`src/rtl/alu_pkg.sv`:
```
// Shared definitions for the multi-cycle execute-stage ALU: opcode map,
// controller state encoding and the default datapath width.
package alu_pkg;

    localparam int XLEN_DEF = 32;

    localparam logic [3:0] OP_AND  = 4'b0000;
    localparam logic [3:0] OP_OR   = 4'b0001;
    localparam logic [3:0] OP_ADD  = 4'b0010;
    localparam logic [3:0] OP_SUB  = 4'b0110;
    localparam logic [3:0] OP_SLT  = 4'b1000;
    localparam logic [3:0] OP_MUL  = 4'b1010;
    localparam logic [3:0] OP_DIV  = 4'b1100;
    localparam logic [3:0] OP_DIVU = 4'b1101;
    localparam logic [3:0] OP_REM  = 4'b1110;
    localparam logic [3:0] OP_REMU = 4'b1111;

    typedef enum logic [1:0] {
        S_IDLE = 2'd0,
        S_MUL  = 2'd1,
        S_DIV  = 2'd2,
        S_DONE = 2'd3
    } state_t;

    function automatic logic is_mul_op(input logic [3:0] op);
        return op == OP_MUL;
    endfunction

    function automatic logic is_div_op(input logic [3:0] op);
        return (op == OP_DIV) || (op == OP_DIVU) || (op == OP_REM) || (op == OP_REMU);
    endfunction

    // Signed variants of divide/remainder need magnitude pre-correction.
    function automatic logic is_signed_div_op(input logic [3:0] op);
        return (op == OP_DIV) || (op == OP_REM);
    endfunction

    function automatic logic is_rem_op(input logic [3:0] op);
        return (op == OP_REM) || (op == OP_REMU);
    endfunction

endpackage

```
`src/rtl/alu_muldiv_iter.sv`:
```
// Iterative multiply / divide engine. One bit per step: shift-add for MUL,
// restoring division on operand magnitudes for DIV/DIVU/REM/REMU, with the
// sign fix-up applied on the way out. Sequenced by load/step/finish strobes.
module alu_muldiv_iter
    import alu_pkg::*;
#(
    parameter int XLEN = XLEN_DEF
) (
    input  logic            clk,
    input  logic            reset,
    input  logic            load,
    input  logic            step,
    input  logic            finish,
    input  logic [3:0]      op,
    input  logic [XLEN-1:0] a,
    input  logic [XLEN-1:0] b,
    output logic            last,
    output logic [XLEN-1:0] result
);

    localparam int            CW       = (XLEN > 1) ? $clog2(XLEN) : 1;
    localparam logic [CW-1:0] CNT_LAST = CW'(XLEN - 1);

    logic [CW-1:0]   cnt;
    logic            mode_mul;
    logic            mode_rem;
    logic            neg_q;
    logic            neg_r;
    // acc: product accumulator (MUL) or partial remainder (DIV)
    // opa: shifting multiplicand (MUL) or divisor magnitude (DIV)
    // opb: shifting multiplier (MUL) or dividend-in / quotient-out (DIV)
    logic [XLEN-1:0] acc;
    logic [XLEN-1:0] opa;
    logic [XLEN-1:0] opb;
    logic [XLEN-1:0] acc_n;
    logic [XLEN-1:0] opa_n;
    logic [XLEN-1:0] opb_n;
    logic [XLEN:0]   rem_sh;
    logic [XLEN:0]   rem_diff;
    logic            rem_ge;
    logic            op_signed;

    // Two's-complement magnitude; -2^(XLEN-1) maps to 2^(XLEN-1) unsigned.
    function automatic logic [XLEN-1:0] magnitude(input logic signed [XLEN-1:0] x,
                                                  input logic sgn);
        logic signed [XLEN-1:0] negx;
        negx = -x;
        return (sgn && x[XLEN-1]) ? negx : x;
    endfunction

    function automatic logic [XLEN-1:0] apply_sign(input logic signed [XLEN-1:0] mag,
                                                   input logic neg);
        logic signed [XLEN-1:0] negm;
        negm = -mag;
        return neg ? negm : mag;
    endfunction

    assign op_signed = is_signed_div_op(op);
    assign last      = (cnt == CNT_LAST);

    // One iteration of either datapath, plus the sign-corrected result as it
    // will be after this step (captured by the top on the final step).
    always_comb begin
        rem_sh   = {acc, opb[XLEN-1]};
        rem_diff = rem_sh - {1'b0, opa};
        rem_ge   = ~rem_diff[XLEN];
        if (mode_mul) begin
            acc_n = acc + (opb[0] ? opa : '0);
            opa_n = opa << 1;
            opb_n = opb >> 1;
        end else begin
            acc_n = rem_ge ? rem_diff[XLEN-1:0] : rem_sh[XLEN-1:0];
            opa_n = opa;
            opb_n = {opb[XLEN-2:0], rem_ge};
        end
        if (mode_mul) begin
            result = acc_n;
        end else if (mode_rem) begin
            result = apply_sign(acc_n, neg_r);
        end else begin
            result = apply_sign(opb_n, neg_q);
        end
    end

    // Iteration counter: cleared on load and after the final step.
    always_ff @(posedge clk) begin
        if (reset) begin
            cnt <= '0;
        end else if (load || finish) begin
            cnt <= '0;
        end else if (step) begin
            cnt <= cnt + 1'b1;
        end
    end

    // Operand latch and per-step datapath update. A zero divisor never
    // flips the quotient sign so it stays all ones; the remainder keeps
    // the dividend's sign so it equals the dividend.
    always_ff @(posedge clk) begin
        if (load) begin
            mode_mul <= is_mul_op(op);
            mode_rem <= is_rem_op(op);
            neg_q    <= op_signed && (a[XLEN-1] ^ b[XLEN-1]) && (b != '0);
            neg_r    <= op_signed && a[XLEN-1];
            acc      <= '0;
            if (is_mul_op(op)) begin
                opa <= a;
                opb <= b;
            end else begin
                opa <= magnitude(b, op_signed);
                opb <= magnitude(a, op_signed);
            end
        end else if (step) begin
            acc <= acc_n;
            opa <= opa_n;
            opb <= opb_n;
        end
    end

endmodule

```
`src/rtl/alu_md.sv`:
```
// Multi-cycle execute-stage ALU. Basic ops finish in one cycle; MUL and the
// divide family run through alu_muldiv_iter for XLEN steps while busy is high.
module alu_md
    import alu_pkg::*;
#(
    parameter int XLEN = XLEN_DEF
) (
    input  logic            clk,
    input  logic            reset,
    input  logic            start,
    input  logic [3:0]      alucontrol,
    input  logic [XLEN-1:0] in1,
    input  logic [XLEN-1:0] in2,
    input  logic [XLEN-1:0] inimm,
    input  logic            alusrc,
    output logic [XLEN-1:0] out,
    output logic            zero,
    output logic            busy,
    output logic            done
);

    state_t          state_q;
    state_t          state_d;
    logic [XLEN-1:0] opb;
    logic [XLEN-1:0] iter_result;
    logic            iter_op;
    logic            accept;
    logic            load;
    logic            step;
    logic            finish;
    logic            last;

    function automatic logic [XLEN-1:0] alu_basic(input logic [3:0] op,
                                                  input logic [XLEN-1:0] a,
                                                  input logic [XLEN-1:0] b);
        logic signed [XLEN-1:0] sa;
        logic signed [XLEN-1:0] sb;
        sa = a;
        sb = b;
        case (op)
            OP_AND:  return a & b;
            OP_OR:   return a | b;
            OP_ADD:  return a + b;
            OP_SUB:  return a - b;
            OP_SLT:  return {{(XLEN-1){1'b0}}, (sa < sb)};
            default: return '0;
        endcase
    endfunction

    assign opb     = alusrc ? inimm : in2;
    assign iter_op = is_mul_op(alucontrol) || is_div_op(alucontrol);
    assign accept  = (state_q == S_IDLE) && start;
    assign zero    = (out == '0);

    alu_muldiv_iter #(
        .XLEN(XLEN)
    ) u_iter (
        .clk   (clk),
        .reset (reset),
        .load  (load),
        .step  (step),
        .finish(finish),
        .op    (alucontrol),
        .a     (in1),
        .b     (opb),
        .last  (last),
        .result(iter_result)
    );

    // Controller state register.
    always_ff @(posedge clk) begin
        if (reset) begin
            state_q <= S_IDLE;
        end else begin
            state_q <= state_d;
        end
    end

    // Next state: starts are only honoured in IDLE, DONE always returns to IDLE.
    always_comb begin
        state_d = state_q;
        case (state_q)
            S_IDLE: begin
                if (start) begin
                    if (is_mul_op(alucontrol)) begin
                        state_d = S_MUL;
                    end else if (is_div_op(alucontrol)) begin
                        state_d = S_DIV;
                    end else begin
                        state_d = S_DONE;
                    end
                end
            end
            S_MUL, S_DIV: begin
                if (last) begin
                    state_d = S_DONE;
                end
            end
            S_DONE:  state_d = S_IDLE;
            default: state_d = S_IDLE;
        endcase
    end

    // Handshake outputs and strobes for the iterative engine.
    always_comb begin
        busy   = (state_q == S_MUL) || (state_q == S_DIV);
        done   = (state_q == S_DONE);
        load   = accept && iter_op;
        step   = busy;
        finish = busy && last;
    end

    // Result register: basic ops land at the accepting edge, iterative ops
    // on their final step; otherwise the previous result is held.
    always_ff @(posedge clk) begin
        if (reset) begin
            out <= '0;
        end else if (accept && !iter_op) begin
            out <= alu_basic(alucontrol, in1, opb);
        end else if (finish) begin
            out <= iter_result;
        end
    end

endmodule

```
`config.mk`:
```
export PLATFORM = asap7
export DESIGN_NAME = alu_md
export DESIGN_NICKNAME = d
export VERILOG_FILES = /design/src/rtl/alu_pkg.sv /design/src/rtl/alu_muldiv_iter.sv /design/src/rtl/alu_md.sv
export SDC_FILE = /design/constraint.sdc
export NUM_CORES = 1
export LEC_CHECK = 0
export BUFFER_PORTS_ARGS = -buffer_cell BUFx2_ASAP7_75t_R
export CAP_MARGIN = 10
export CORE_MARGIN = 1
export CORE_UTILIZATION = 35
export CORNER = BC
export CTS_BUF_LIST = BUFx4_ASAP7_75t_R
export DETAILED_ROUTE_END_ITERATION = 8
export PLACE_DENSITY = 0.55
export SYNTH_ARGS = -nofsm -noshare
export SYNTH_HDL_FRONTEND = slang
export SYNTH_SLANG_ARGS = --single-unit
```
`constraint.sdc`:
```
# times in ps, capacitances in fF
create_clock -name clk -period 757 [get_ports clk]
set_input_delay 113.55 -clock clk [delete_from_list [all_inputs] [get_ports clk]]
set_output_delay 113.55 -clock clk [all_outputs]
set_load 2 [all_outputs]
```
# After elaboration in Yosys (flattened, before gate mapping)
# Cells that the tools add are included.
# Widths: inputs -> output; s select.
[op_classes] n_eq_ne=15 bitwise_logic=4 n_reduce_logical=28 mux=26 add_sub_neg=9 order_cmp=1
[op_table] operator="$mux 32" n=20
[op_table] operator="$pmux 32 s5" n=1
[op_table] operator="$neg 32->32" n=4
[op_table] operator="$add 32x32->32" n=2
[op_table] operator="$sub 33x32->33" n=1
[op_table] operator="$and 32x32->32" n=1
[op_table] operator="$logic_not 32->1" n=1
[op_table] operator="$lt 32x32->1" n=1
[op_table] operator="$or 32x32->32" n=1
[op_table] operator="$reduce_bool 32->1" n=1
[op_table] operator="$sub 32x32->32" n=1
[op_table] operator="$eq 4x4->1 const B" n=6
[op_table] operator="$logic_and 1x1->1" n=8
[op_table] operator="$logic_or 1x1->1" n=8
[op_table] operator="$mux 2" n=3
[op_table] operator="$pmux 2 s3" n=1
[op_table] operator="$reduce_bool 2->1" n=3
[op_table] operator="$add 5x1->5 const B" n=1
[op_table] operator="$eq 5x5->1 const B" n=1
[op_table] operator="$eq 2x2->1 const B" n=2
[op_table] operator="$eq 4x1->1 const B" n=1
[op_table] operator="$eq 4x2->1 const B" n=1
[op_table] operator="$eq 4x3->1 const B" n=1
[op_table] operator="$logic_not 4->1" n=1
[op_table] operator="other kinds (9)" n=12
[totals] output_inout_bits=35 reg_bits=139

# Logic depth before layout (Yosys ltp)
# Gate-level depths: netlist of the first run.
[depth] depth_word=9 ltp_mapped=25 ltp_nobuf=18

# Cells and area by module
# Synthesis of the first run repeated with hierarchy kept, for this count alone.
[unflattened] cells_unflattened=3138 hier_area_um2=353.273
[by_module_without_submodules] module="alu_muldiv_iter" cells_each=2120 instances=1 seq_area_each_um2=30.618 area_each_um2=243.501
[by_module_without_submodules] module="alu_md" cells_each=1018 instances=1 seq_area_each_um2=9.914 area_each_um2=109.773

# Worst setup path before layout of the first run
# Ideal clock, no wire load.
[synth_path] path_kind="register to register" from="reg u_iter.opb[0]" to="reg out[22]" setup_ps=9.2 arrival_time_ps=614.6 setup_slack_ps=133.2 t_required_ps=747.8 stages_incl_launch_ff=25 n_path_buf=6 path_cell_list="DFFHQNx1 > BUFx2 > BUFx2 > BUFx2 > BUFx2 > BUFx2 > BUFx2 > OR2x2 > FAx1 > INVx1 > AO21x1 > AO221x1 > AO21x1 > AO21x1 > NAND3x1 > AND4x1 > OA211x2 > OA211x2 > AND3x1 > AND4x1 > AO21x1 > XNOR2x2 > AO221x1 > OR2x2 > AO32x1"
[synth_via] elab_chain_cells=9 elab_cells_between_ends=12
[synth_lines] item="start, declared" line_no="alu_muldiv_iter.sv:34" source="logic [XLEN-1:0] opb;"
[synth_lines] item="start signal, assigned" line_no="alu_muldiv_iter.sv:111" source="opb <= magnitude(a, op_signed);"
[synth_lines] item="start signal, assigned" line_no="alu_muldiv_iter.sv:116" source="opb <= opb_n;"
[synth_lines] item="$mux 32" line_no="alu_muldiv_iter.sv:68" source="acc_n = acc + (opb[0] ? opa : '0);"
[synth_lines] item="$add 32x32->32" line_no="alu_muldiv_iter.sv:68"
[synth_lines] item="$mux 32" line_no="alu_muldiv_iter.sv:67" source="if (mode_mul) begin"
[synth_lines] item="$neg 32->32" line_no="alu_muldiv_iter.sv:54" source="negm = -mag;"
[synth_lines] item="$mux 32" line_no="alu_muldiv_iter.sv:55" source="return neg ? negm : mag;"
[synth_lines] item="$mux 32" line_no="alu_muldiv_iter.sv:78" source="end else if (mode_rem) begin"
[synth_lines] item="$mux 32 (*)" line_no="alu_muldiv_iter.sv:76" source="if (mode_mul) begin"
[synth_lines] item="$mux 32 (*)" line_no="alu_md.sv:120" source="end else if (finish) begin"
[synth_lines] item="$mux 32 (*)" line_no="alu_md.sv:118" source="end else if (accept && !iter_op) begin"
[synth_lines] item="end signal, assigned" line_no="alu_md.sv:119" source="out <= alu_basic(alucontrol, in1, opb);"
[synth_lines] item="end signal, assigned" line_no="alu_md.sv:121" source="out <= iter_result;"
[synth_lines] item="end, declared" line_no="alu_md.sv:16" source="output logic [XLEN-1:0] out,"
# Every way passes the cells marked *; elsewhere a longest branch is shown, timed or not. The select of a mux whose other input is x is not followed.
# A chain may end at the register's enable or synchronous reset.

# Worst setup path after layout of the first run
[layout_path] from="reg u_iter.acc[7]" to="reg out[28]"
[layout_via] elab_chain_cells=9 elab_cells_between_ends=14
[layout_lines] item="start, declared" line_no="alu_muldiv_iter.sv:32" source="logic [XLEN-1:0] acc;"
[layout_lines] item="start signal, assigned" line_no="alu_muldiv_iter.sv:114" source="acc <= acc_n;"
[layout_lines] item="$sub 33x32->33" line_no="alu_muldiv_iter.sv:65" source="rem_diff = rem_sh - {1'b0, opa};"
[layout_lines] item="$mux 32 / $not 1->1 (equally long branches)" line_no="alu_muldiv_iter.sv:72, alu_muldiv_iter.sv:66"
[layout_lines] item="$mux 32" line_no="alu_muldiv_iter.sv:67"
[layout_lines] item="$neg 32->32" line_no="alu_muldiv_iter.sv:54"
[layout_lines] item="$mux 32" line_no="alu_muldiv_iter.sv:55"
[layout_lines] item="$mux 32" line_no="alu_muldiv_iter.sv:78"
[layout_lines] item="$mux 32 (*)" line_no="alu_muldiv_iter.sv:76"
[layout_lines] item="$mux 32 (*)" line_no="alu_md.sv:120"
[layout_lines] item="$mux 32 (*)" line_no="alu_md.sv:118"
# Marks and branches as above.

==> results.md, run 1 <==
* Outcome: completed
* Pwr Density at between 10000 and 15000 nW/um^2
* Max cap viols at 0
* Max Buffers Root-to-Sink at 2
* Crit path kind: reg2reg
* DIE WIDTH at 33.3 um
* Vias at 29100
* Crit path DAT at 685 ps
* Max Fanout on Critical Path at 24
* Reg area at between 40 and 50 um^2
* Worst Path Required at 811 ps
* Post-Route Utilization at 35.7%
* Pwr Total at ~4.1 mW
* Core footprint at 969 um^2
* Top cells by area, synth: DFFHQNx1 (12%), XNOR2x2 (11%), AO21x1 (8.2%), AND2x2 (6.5%), BUFx2 (5.5%)
* Lkg Pwr at 242 nW
* DIE AREA at 1110 um^2
* Setup TNS at 0 ps
* WL M4 at between 1000 and 1500 um
* Synthesized cell area at 342 um^2
* CP bufs+invs at 1
* PortBufs at 138
* First-pass DRT Iterations at 4
* Routed wire length at approximately 11000 um
* Top cell types by occurrence after synthesis: AO21x1 (320), BUFx2 (260), AND2x2 (253)
* Routed len/inst at 3.29 um
* P&R area growth vs syn at 1.27%
* Minimum clock period at 632 ps
* Hold Crit Class: reg2reg
* Final worst-path cycle share at between 80 and 90%
* RSZ-0062 raised after global routing: false
* Mapped Nets at 3157
* Slowest-stage cell, CP: DFFHQNx1
* Yosys reg bits at 139
* DRC at 0
* Initial DRC count at 748
* Post-synth top area cell: DFFHQNx1
* Syn Area/Cell at ~0.11 um^2
* Slew @ Worst Pin at around 240 ps
* Worst R2R Start: u_iter.acc[7]$_SDFFE_PP0P_
* Antenna-violating nets left at 0
* Slew HR at 25.2%
* Clock skew at 5.58 ps
* First-pass GRT wire length at 15200 um
* Top Ports at between 100 and 150
* Maximum clock rate at 1.58 GHz
* Ys flop type: DFFHQNx1
* Design Area, Final at about 350 um^2
* Setup crit end kind: flop
* Slowest Stage Delay on Critical Path at 76 ps
* CP startpoint: u_iter.acc[7]$_SDFFE_PP0P_
* CTS Hold Buffers Added at 0
* HP Start: u_iter.cnt[4]$_SDFFE_PP0P_
* Total grt overflow at 0
* DP HPWL at 8350 um
* Mapped Cells at about 3000
* Multi-input combinational cell area at 273 um^2
* CP Cell Sequence: INVx1 > AO22x1 > AO32x1 > AOI221x1 > AO21x1 > AO21x1 > NAND2x2 > AO211x2 > OA211x2 > AND3x1 > AND4x1 > AO31x2 > XNOR2x2 > NAND2x1 > AND4x1 > OA21x2
* Total CTS buffers at 17
* Crit start category: flop
* Critical path's top delay family: compound AO/OA/AOI/OAI gates
* Die Y at ~33 um
* Hold_ws at 37.8 ps
* CTS Sinks at 139
* GRT Util Overall at 11.1%
* CTS tree: done
* Via count of the first global-routing pass at around 24000
* Peak VDD IR at approximately 0.0028 V
* Inserted Diodes at 0
* Area fraction of the dominant cell type after synthesis at a little under an eighth
* Site Rows at between 100 and 150
* Fill cells at 4974
* Synth warn at 1
* Final setup fails at 0
* Final worst slack at ~130 ps
* Clock transition at path regs at 23 ps
* Vias per cell at 8.93
* Largest net degree at the start of global routing at 71
* M3 wire length at just under 5000 um
* Share of layout cells above drive strength 1 at between 40% and 50%
* Post-DP Area at around 340 um^2
* Library cells used by synthesis at 44
* Starting density of the core at a little over a third
* DP Worst Slack at between 90 and 100 ps
* Final nets at between 3000 and 4000
* Post-cts sizing count at 0
* H-tree Lvls at 4
* Skew-Pair Late Insertion Delay at 62 ps
* Final Max Slew Viols at 0
* Sequential share of the synthesized area at 11.8%
* Fin cells at 3252
* M2 Wirelength at around 4600 um
* FFs w/ async S/R, synth at 0%
* Root buffer cell: BUFx4
* GPL Wtd Cong at 0.612
* Cell with the most instances after synthesis: AO21x1
* Placed insts at about 3200
* Post-CTS Setup Bufs at 0
* Final hold vios at 0
state kept, by name (all words and copies together) (netlist names), 2 cells and up:
name and count:
u_iter.opa 32, u_iter.acc 32, u_iter.cnt 5, out 32, u_iter.opb 32, state_q 2
cell families after synthesis:
family                     Yosys count  share of synthesized area [%]
adders and majority gates          110                           4.30
and+or+nand+nor                   1065                           28.6
buffers and inverters              470                           8.42
xor gates and xnor gates           296                           13.9
DFF                                139                           11.8
AOI/OAI and AO/OA                  969                           32.9
final cells by class:
type / count / area share (%)
flip-flops and latches: 139 / 11.7
inverters: 195 / 2.47
clock buffers: 17 / 0.501
well taps: 288 / 2.42
clock inverters: 15 / 0.711
multi-input cells: 2440 / 78.7
repair buffers: 158 / 3.44
where the power goes:
part           internal [mW]  switching, mW  total, mW  leakage (nW)
combinational           1.59           1.46       3.05           218
sequential             0.468          0.312      0.780          21.7
clock                 0.0740          0.145      0.219          2.84
final timing paths:
check | end | slack, ps | cells past startpoint
worst max register to register | out[28]$_SDFFE_PP0P_ | 125 | 16
worst min register to register | u_iter.cnt[4]$_SDFFE_PP0P_ | 38 | 1
worst max-delay path | out[28]$_SDFFE_PP0P_ | 125 | 16
worst min-delay path | u_iter.cnt[4]$_SDFFE_PP0P_ | 38 | 1
per-layer routing:
metal,global-route usage (%),part of all wire (%),up-vias
M7,0,0,-
M6,0,0,0
M5,1.17,0.97,2
M4,2.87,9.8,93
M3,21.2,46,1693
M2,28.8,43,16600
M1,-,-,10700
cells in the final DEF, fill, tap and decap left out, types with 29 or more instances in the layout:
cell	synthesis	routed
NOR2x1	105	105
OAI21x1	49	49
AO221x1	65	65
MAJx2	106	106
OAI22x1	29	29
AO22x1	33	33
OR3x1	138	138
OA211x2	133	133
AND2x2	253	253
DFFHQNx1	139	137
AO21x1	320	320
BUFx2	260	138
OR4x1	47	47
NAND2x1	162	162
XNOR2x2	233	233
OR2x2	93	93
AND3x1	132	132
INVx1	195	194
AND4x1	66	65
OA21x2	135	135
XOR2x2	62	62
AOI21x1	80	80
Note: power is estimated with default switching activity, not from simulation.
==> run 2, diff against run 1 <==
Settings changed: PLACE_DENSITY 0.55 to 0.57.
Clock period 757 ps to 535 ps, I/O delays scaled along.
==> run 2 against run 1 <==
Sequential share of layout area is 0.44 points lower. Utilization grew 1.4 points. Clock skew is essentially flat.
==> results.md, run 2 (synthesis results as in run 1) <==
* Clock transition at path regs at 25 ps
* R2R depth at 19
* Top Ports at roughly 140
* DIE WIDTH at 33.3 um
* CP bufs+invs at 2
* GRT Util Overall at around 11%
* Hold_ws at between 30 and 40 ps
* Outcome: completed
* Initial DRC count at 801
* Pwr Density at 16500 nW/um^2
* Lkg Pwr at 255 nW
* CP Cell Sequence: BUFx3 > OR3x1 > FAx1 > INVx1 > AO21x1 > AO221x1 > AO21x1 > AO21x2 > AO31x2 > OR4x1 > OAI21x1 > XNOR2x2 > AOI221x1 > AND5x1 > AO31x2 > XOR2x2 > OA21x2 > OR3x1 > AND3x1
* Max Buffers Root-to-Sink at 2
* DP HPWL at 8560 um
* Slowest Stage Delay on Critical Path at 56 ps
* Slew @ Worst Pin at slightly below 200 ps
* Critical path's top delay family: compound AO/OA/AOI/OAI gates
* Max Fanout on Critical Path at 5
* Max cap viols at 0
* Placed insts at roughly 3400
* Routed len/inst at between 3 and 4 um
* Final setup fails at 0
* Maximum clock rate at 1.91 GHz
* Minimum clock period at between 500 and 600 ps
* Fin cells at 3391
* Hold Crit Class: in2reg
* Cell count along the critical path at 19
* Inserted Diodes at 0
* RSZ-0062 raised after global routing: false
* Commonest non-fill, non-tap cell in the layout: AO21x1
* P&R area growth vs syn at 5.18%
* Worst hold path depth at 2
* Worst Path Required at a little under 600 ps
* Peak VDD IR at 0.00430 V
* Vias per cell at 8.81
* Crit path kind: reg2reg
* CTS Sinks at 139
* Die Y at around 33 um
* H-tree Lvls at 4
* Post-Route Utilization at 37.1%
* CTS Hold Buffers Added at 0
* Core footprint at 969 um^2
* Clock skew at 5.54 ps
* Slew HR at 38.4%
* Final worst-path cycle share at 97.9%
* Root buffer cell: BUFx4
* Routed wire length at around 11000 um
* Most frequent cells in the layout: AO21x1 (319), AND2x2 (253), XNOR2x2 (233), INVx1 (194), NAND2x1 (162)
* Final hold vios at 0
* First-pass DRT Iterations at 5
* Antenna-violating nets left at 0
* Final nets at 3198
* Via count of the first global-routing pass at 24900
* Largest net degree at the start of global routing at 94
* DIE AREA at 1110 um^2
* Crit start category: flop
* PortBufs at 138
* Site Rows at between 100 and 150
* Share of layout cells above drive strength 1 at 45.9%
* DRC at 0
* Vias at 29900
* Final Max Slew Viols at 0
* GPL Wtd Cong at 0.627
* Total grt overflow at 0
* Total CTS buffers at 17
* Skew-Pair Late Insertion Delay at 62 ps
* Setup crit end kind: flop
* Crit path DAT at 575 ps
* Slowest-stage cell, CP: DFFHQNx3
* First-pass GRT wire length at about 15000 um
* Starting density of the core at 35.3%
* CTS tree: done
[run 2: changes by cell type in the layout (fill, tap and decap cells not counted), sizes merged]
| cell | previous run | this run |
|---|---|---|
| INV | 207 | 205 |
| BUF | 175 | 314 |
| CKINVDC | 3 | 5 |
[run 2: path summary, 6_finish.rpt]
kind | startpoint | end | slack (ps)
worst max-delay path | u_iter.opb[0]$_DFFE_PP_ | out[30]$_SDFFE_PP0P_ | 11
worst min-delay path | start | u_iter.mode_mul$_DFFE_PP_ | 36
worst max register to register | u_iter.opb[0]$_DFFE_PP_ | out[30]$_SDFFE_PP0P_ | 11
worst min register to register | u_iter.cnt[4]$_SDFFE_PP0P_ | u_iter.cnt[4]$_SDFFE_PP0P_ | 38
[run 2: area by class of cell]
type / instances / area, um^2
tap: 288 / 8.40
clock inverter: 15 / 2.64
clock buffer: 17 / 1.74
fill: 5066 / 609
timing repair buffer: 297 / 24.5
multi-input combinational: 2440 / 273
sequential: 139 / 40.6
inverter: 195 / 8.54
[run 2: power by group]
| group | total, mW | leakage, nW | switching [mW] | internal [mW] |
|---|---|---|---|---|
| clock | 0.296 | 2.58 | 0.196 | 0.100 |
| combinational | 4.77 | 231 | 2.38 | 2.40 |
| sequential | 0.854 | 21.7 | 0.193 | 0.661 |
[run 2: worst register-to-register path, stage by stage (launching register included)]
cell and delay, ps:
DFFHQNx3 56, BUFx3 21, OR3x1 31, FAx1 29
INVx1 19, AO21x1 19, AO221x1 31, AO21x1 28
AO21x2 31, AO31x2 19, OR4x1 31, OAI21x1 8
XNOR2x2 32, AOI221x1 31, AND5x1 39, AO31x2 18
XOR2x2 26, OA21x2 15, OR3x1 12, AND3x1 17
[run 2: routing by layer]
layer	track usage (%)	vias up	wire length, um
M1	-	11000	-
M2	28.0	16800	4350
M3	21.5	1987	4970
M4	2.97	110	1210
M5	1.33	2	151
M6	0	0	0
M7	0	-	0
[run 2: stage by stage]
stage / power, mW / area [um^2] / setup WS (ps) / setup TNS (ps)
4_1_cts: 5.86 / 359 / 12.3 / 0
5_1_grt: 6.09 / 360 / 1.86 / 0
3_3_place_gp: 5.57 / 355 / 9.18 / 0
2_1_floorplan: 4.96 / 343 / -0.239 / -0.338
3_5_place_dp: 5.56 / 355 / 7.53 / 0
6_report: 5.92 / 360 / 11.2 / 0
[run 2: repair_timing]
action                                  CTS  global route
endpoints found under the setup margin    0             6
gates resized for setup                   0             3
setup buffers                             0             4
==> run 3, diff against run 2 <==
Settings changed: PLACE_DENSITY 0.57 to 0.55.
Clock period 535 ps to 650 ps, I/O delays scaled along.
==> run 3 against run 2 <==
Worst hold slack gained 1.1 ps. First-iteration DRC count grew 19%. Sequential share of layout area grew 0.30 points. Routed wire length grew 0.42%. Clock-buffer cell count grew 1. Combinational power shrank 22%. Final cell count shrank 2.7%.
==> results.md, run 3 (synthesis results as in run 1) <==
* Outcome: completed
* Setup TNS at 0 ps
* CP Cell Sequence: BUFx6f > OR5x1 > AO33x2 > OR5x1 > AND3x1 > OA33x2 > OA31x2 > OA211x2 > AND3x1 > AND5x1 > AO31x2 > XOR2x2 > OA21x2 > OR3x1 > AND3x1
* Lkg Pwr at 246 nW
* DP HPWL at approximately 8500 um
* M3 wire length at 5010 um
* RSZ-0062 raised after global routing: false
* R2R depth at 15
* M2 Wirelength at 4580 um
* Inserted Diodes at 0
* Core footprint at 969 um^2
* Commonest non-fill, non-tap cell in the layout: AO21x1
* First-pass GRT wire length at 15400 um
* Hold Crit Class: reg2reg
* Worst R2R Start: u_iter.opb[0]$_DFFE_PP_
* Slew HR at 24.2%
* Maximum clock rate at 1.71 GHz
* Via count of the first global-routing pass at 24800
* Site Rows at approximately 120
* Final worst-path cycle share at 89.9%
* First-pass DRT Iterations at 6
* Post-CTS Setup Bufs at 0
* Crit path to: out[30]$_SDFFE_PP0P_
* Crit path kind: reg2reg
* Routed wire length at 10700 um
* Die Y at 33.3 um
* Most numerous cell on the critical path: AND3x1
* Clock transition at path regs at ~22 ps
* Peak VDD IR at approximately 0.0034 V
* Max cap viols at 0
* Most frequent cells in the layout: AO21x1 (320), AND2x2 (253), XNOR2x2 (233), INVx1 (194), NAND2x1 (162)
* Routed len/inst at 3.25 um
* CTS tree: done
* Clock skew at 5.36 ps
* Fill cells at around 5100
* GPL Wtd Cong at 0.622
* Placed insts at 3266
* Crit Reg-Reg Endpoint: out[30]$_SDFFE_PP0P_
* Skew-Pair Late Insertion Delay at 61 ps
* Largest net degree at the start of global routing at roughly 90
* Top Ports at roughly 140
* PortBufs at 138
* Final setup fails at 0
* Pwr Density at ~14000 nW/um^2
* DRC at 0
* Total grt overflow at 0
* Minimum clock period at 584 ps
* P&R area growth vs syn at 2.45%
* WL M4 at 1010 um
* Slowest Stage Delay on Critical Path at 71 ps
* Final Max Slew Viols at 0
* CTS Hold Buffers Added at 0
* R2R setup slack at approximately 66 ps
* Vias per cell at about 9
* Total CTS buffers at 17
* DIE WIDTH at 33.3 um
* Max Fanout on Critical Path at 87
* Final nets at 3105
* Slew @ Worst Pin at 242 ps
* GRT Util Overall at between 10% and 20%
* Vias at approximately 30000
* Crit path DAT at 636 ps
* Starting density of the core at 35.3%
* Fin cells at 3298
* Post-cts sizing count at 0
* Share of layout cells above drive strength 1 at between 40% and 50%
* Worst Path Required at approximately 700 ps
* Slowest-stage cell, CP: DFFHQNx3
* Root buffer cell: BUFx4
* CTS Sinks at 139
* H-tree Lvls at 4
* Antenna-violating nets left at 0
* Setup crit end kind: flop
* Initial DRC count at 950
* Final hold vios at 0
* DIE AREA at 1110 um^2
* Crit start category: flop
* CP startpoint: u_iter.opb[0]$_DFFE_PP_
* Max Buffers Root-to-Sink at 2
## run 3: cell types whose count changed in the layout (fill, tap and decap cells not counted), sizes merged
cell,before,now
BUF,314,222
CKINVDC,5,4
## run 3: per-stage QoR
| step | worst slack (ps) | area, um^2 | power, mW | util [%] | hold slack (ps) |
|---|---|---|---|---|---|
| final | 65.8 | 350 | 4.76 | 36.2 | 36.7 |
| after global routing | 61.0 | 350 | 4.89 | 36.2 | 37.7 |
| after CTS | 78.7 | 350 | 4.71 | 36.2 | 36.7 |
| after detailed placement | 61.1 | 346 | 4.47 | 35.7 | 36.2 |
| after global placement | 62.7 | 346 | 4.48 | 35.7 | 36.5 |
| after floorplan | 26.2 | 342 | 4.05 | - | 35.1 |
## run 3: worst min-delay path by stage
stage                               startpoint                         end  slack [ps]  depth (start not counted)
finish              u_iter.cnt[4]$_SDFFE_PP0P_  u_iter.cnt[4]$_SDFFE_PP0P_          37                          1
global route        u_iter.cnt[4]$_SDFFE_PP0P_  u_iter.cnt[4]$_SDFFE_PP0P_          38                          1
CTS                 u_iter.cnt[4]$_SDFFE_PP0P_  u_iter.cnt[4]$_SDFFE_PP0P_          37                          1
detailed placement  u_iter.cnt[4]$_SDFFE_PP0P_  u_iter.cnt[4]$_SDFFE_PP0P_          36                          1
global placement    u_iter.cnt[4]$_SDFFE_PP0P_  u_iter.cnt[4]$_SDFFE_PP0P_          37                          1
floorplan           u_iter.cnt[4]$_SDFFE_PP0P_  u_iter.cnt[4]$_SDFFE_PP0P_          35                          1
## run 3: area by class of cell
cell class / count / area [um^2] / share of cell area, %
Tap cell: 288 / 8.40 / 2.40
Sequential cell: 139 / 40.6 / 11.6
Multi-Input combinational cell: 2440 / 273 / 77.8
Clock buffer: 18 / 1.84 / 0.524
Timing Repair Buffer: 204 / 16.1 / 4.60
Clock inverter: 14 / 2.22 / 0.632
Inverter: 195 / 8.54 / 2.44
## run 3: power breakdown
group / switching, mW / internal, mW / leakage [nW]
registers: 0.249 / 0.544 / 21.7
clock network: 0.153 / 0.0825 / 2.45
logic: 1.84 / 1.89 / 222
## run 3: per-layer routing
layer	global-route usage, %	share of wire (%)	vias up
M4	2.31	9.4	94
M2	28.9	43	16700
M1	-	-	10800
M3	21.8	47	1757
M5	1.22	1.1	0
M6	0	0	0
M7	0	0	-
## run 3: worst max-delay path, delay by kind of cell, from the launching register on
| kind | cells | cell delay, ps |
|---|---|---|
| flops | 1 | 71 |
| xor+xnor | 1 | 25 |
| buf+inv | 1 | 35 |
| compound gates | 6 | 152 |
| simple gates | 7 | 210 |
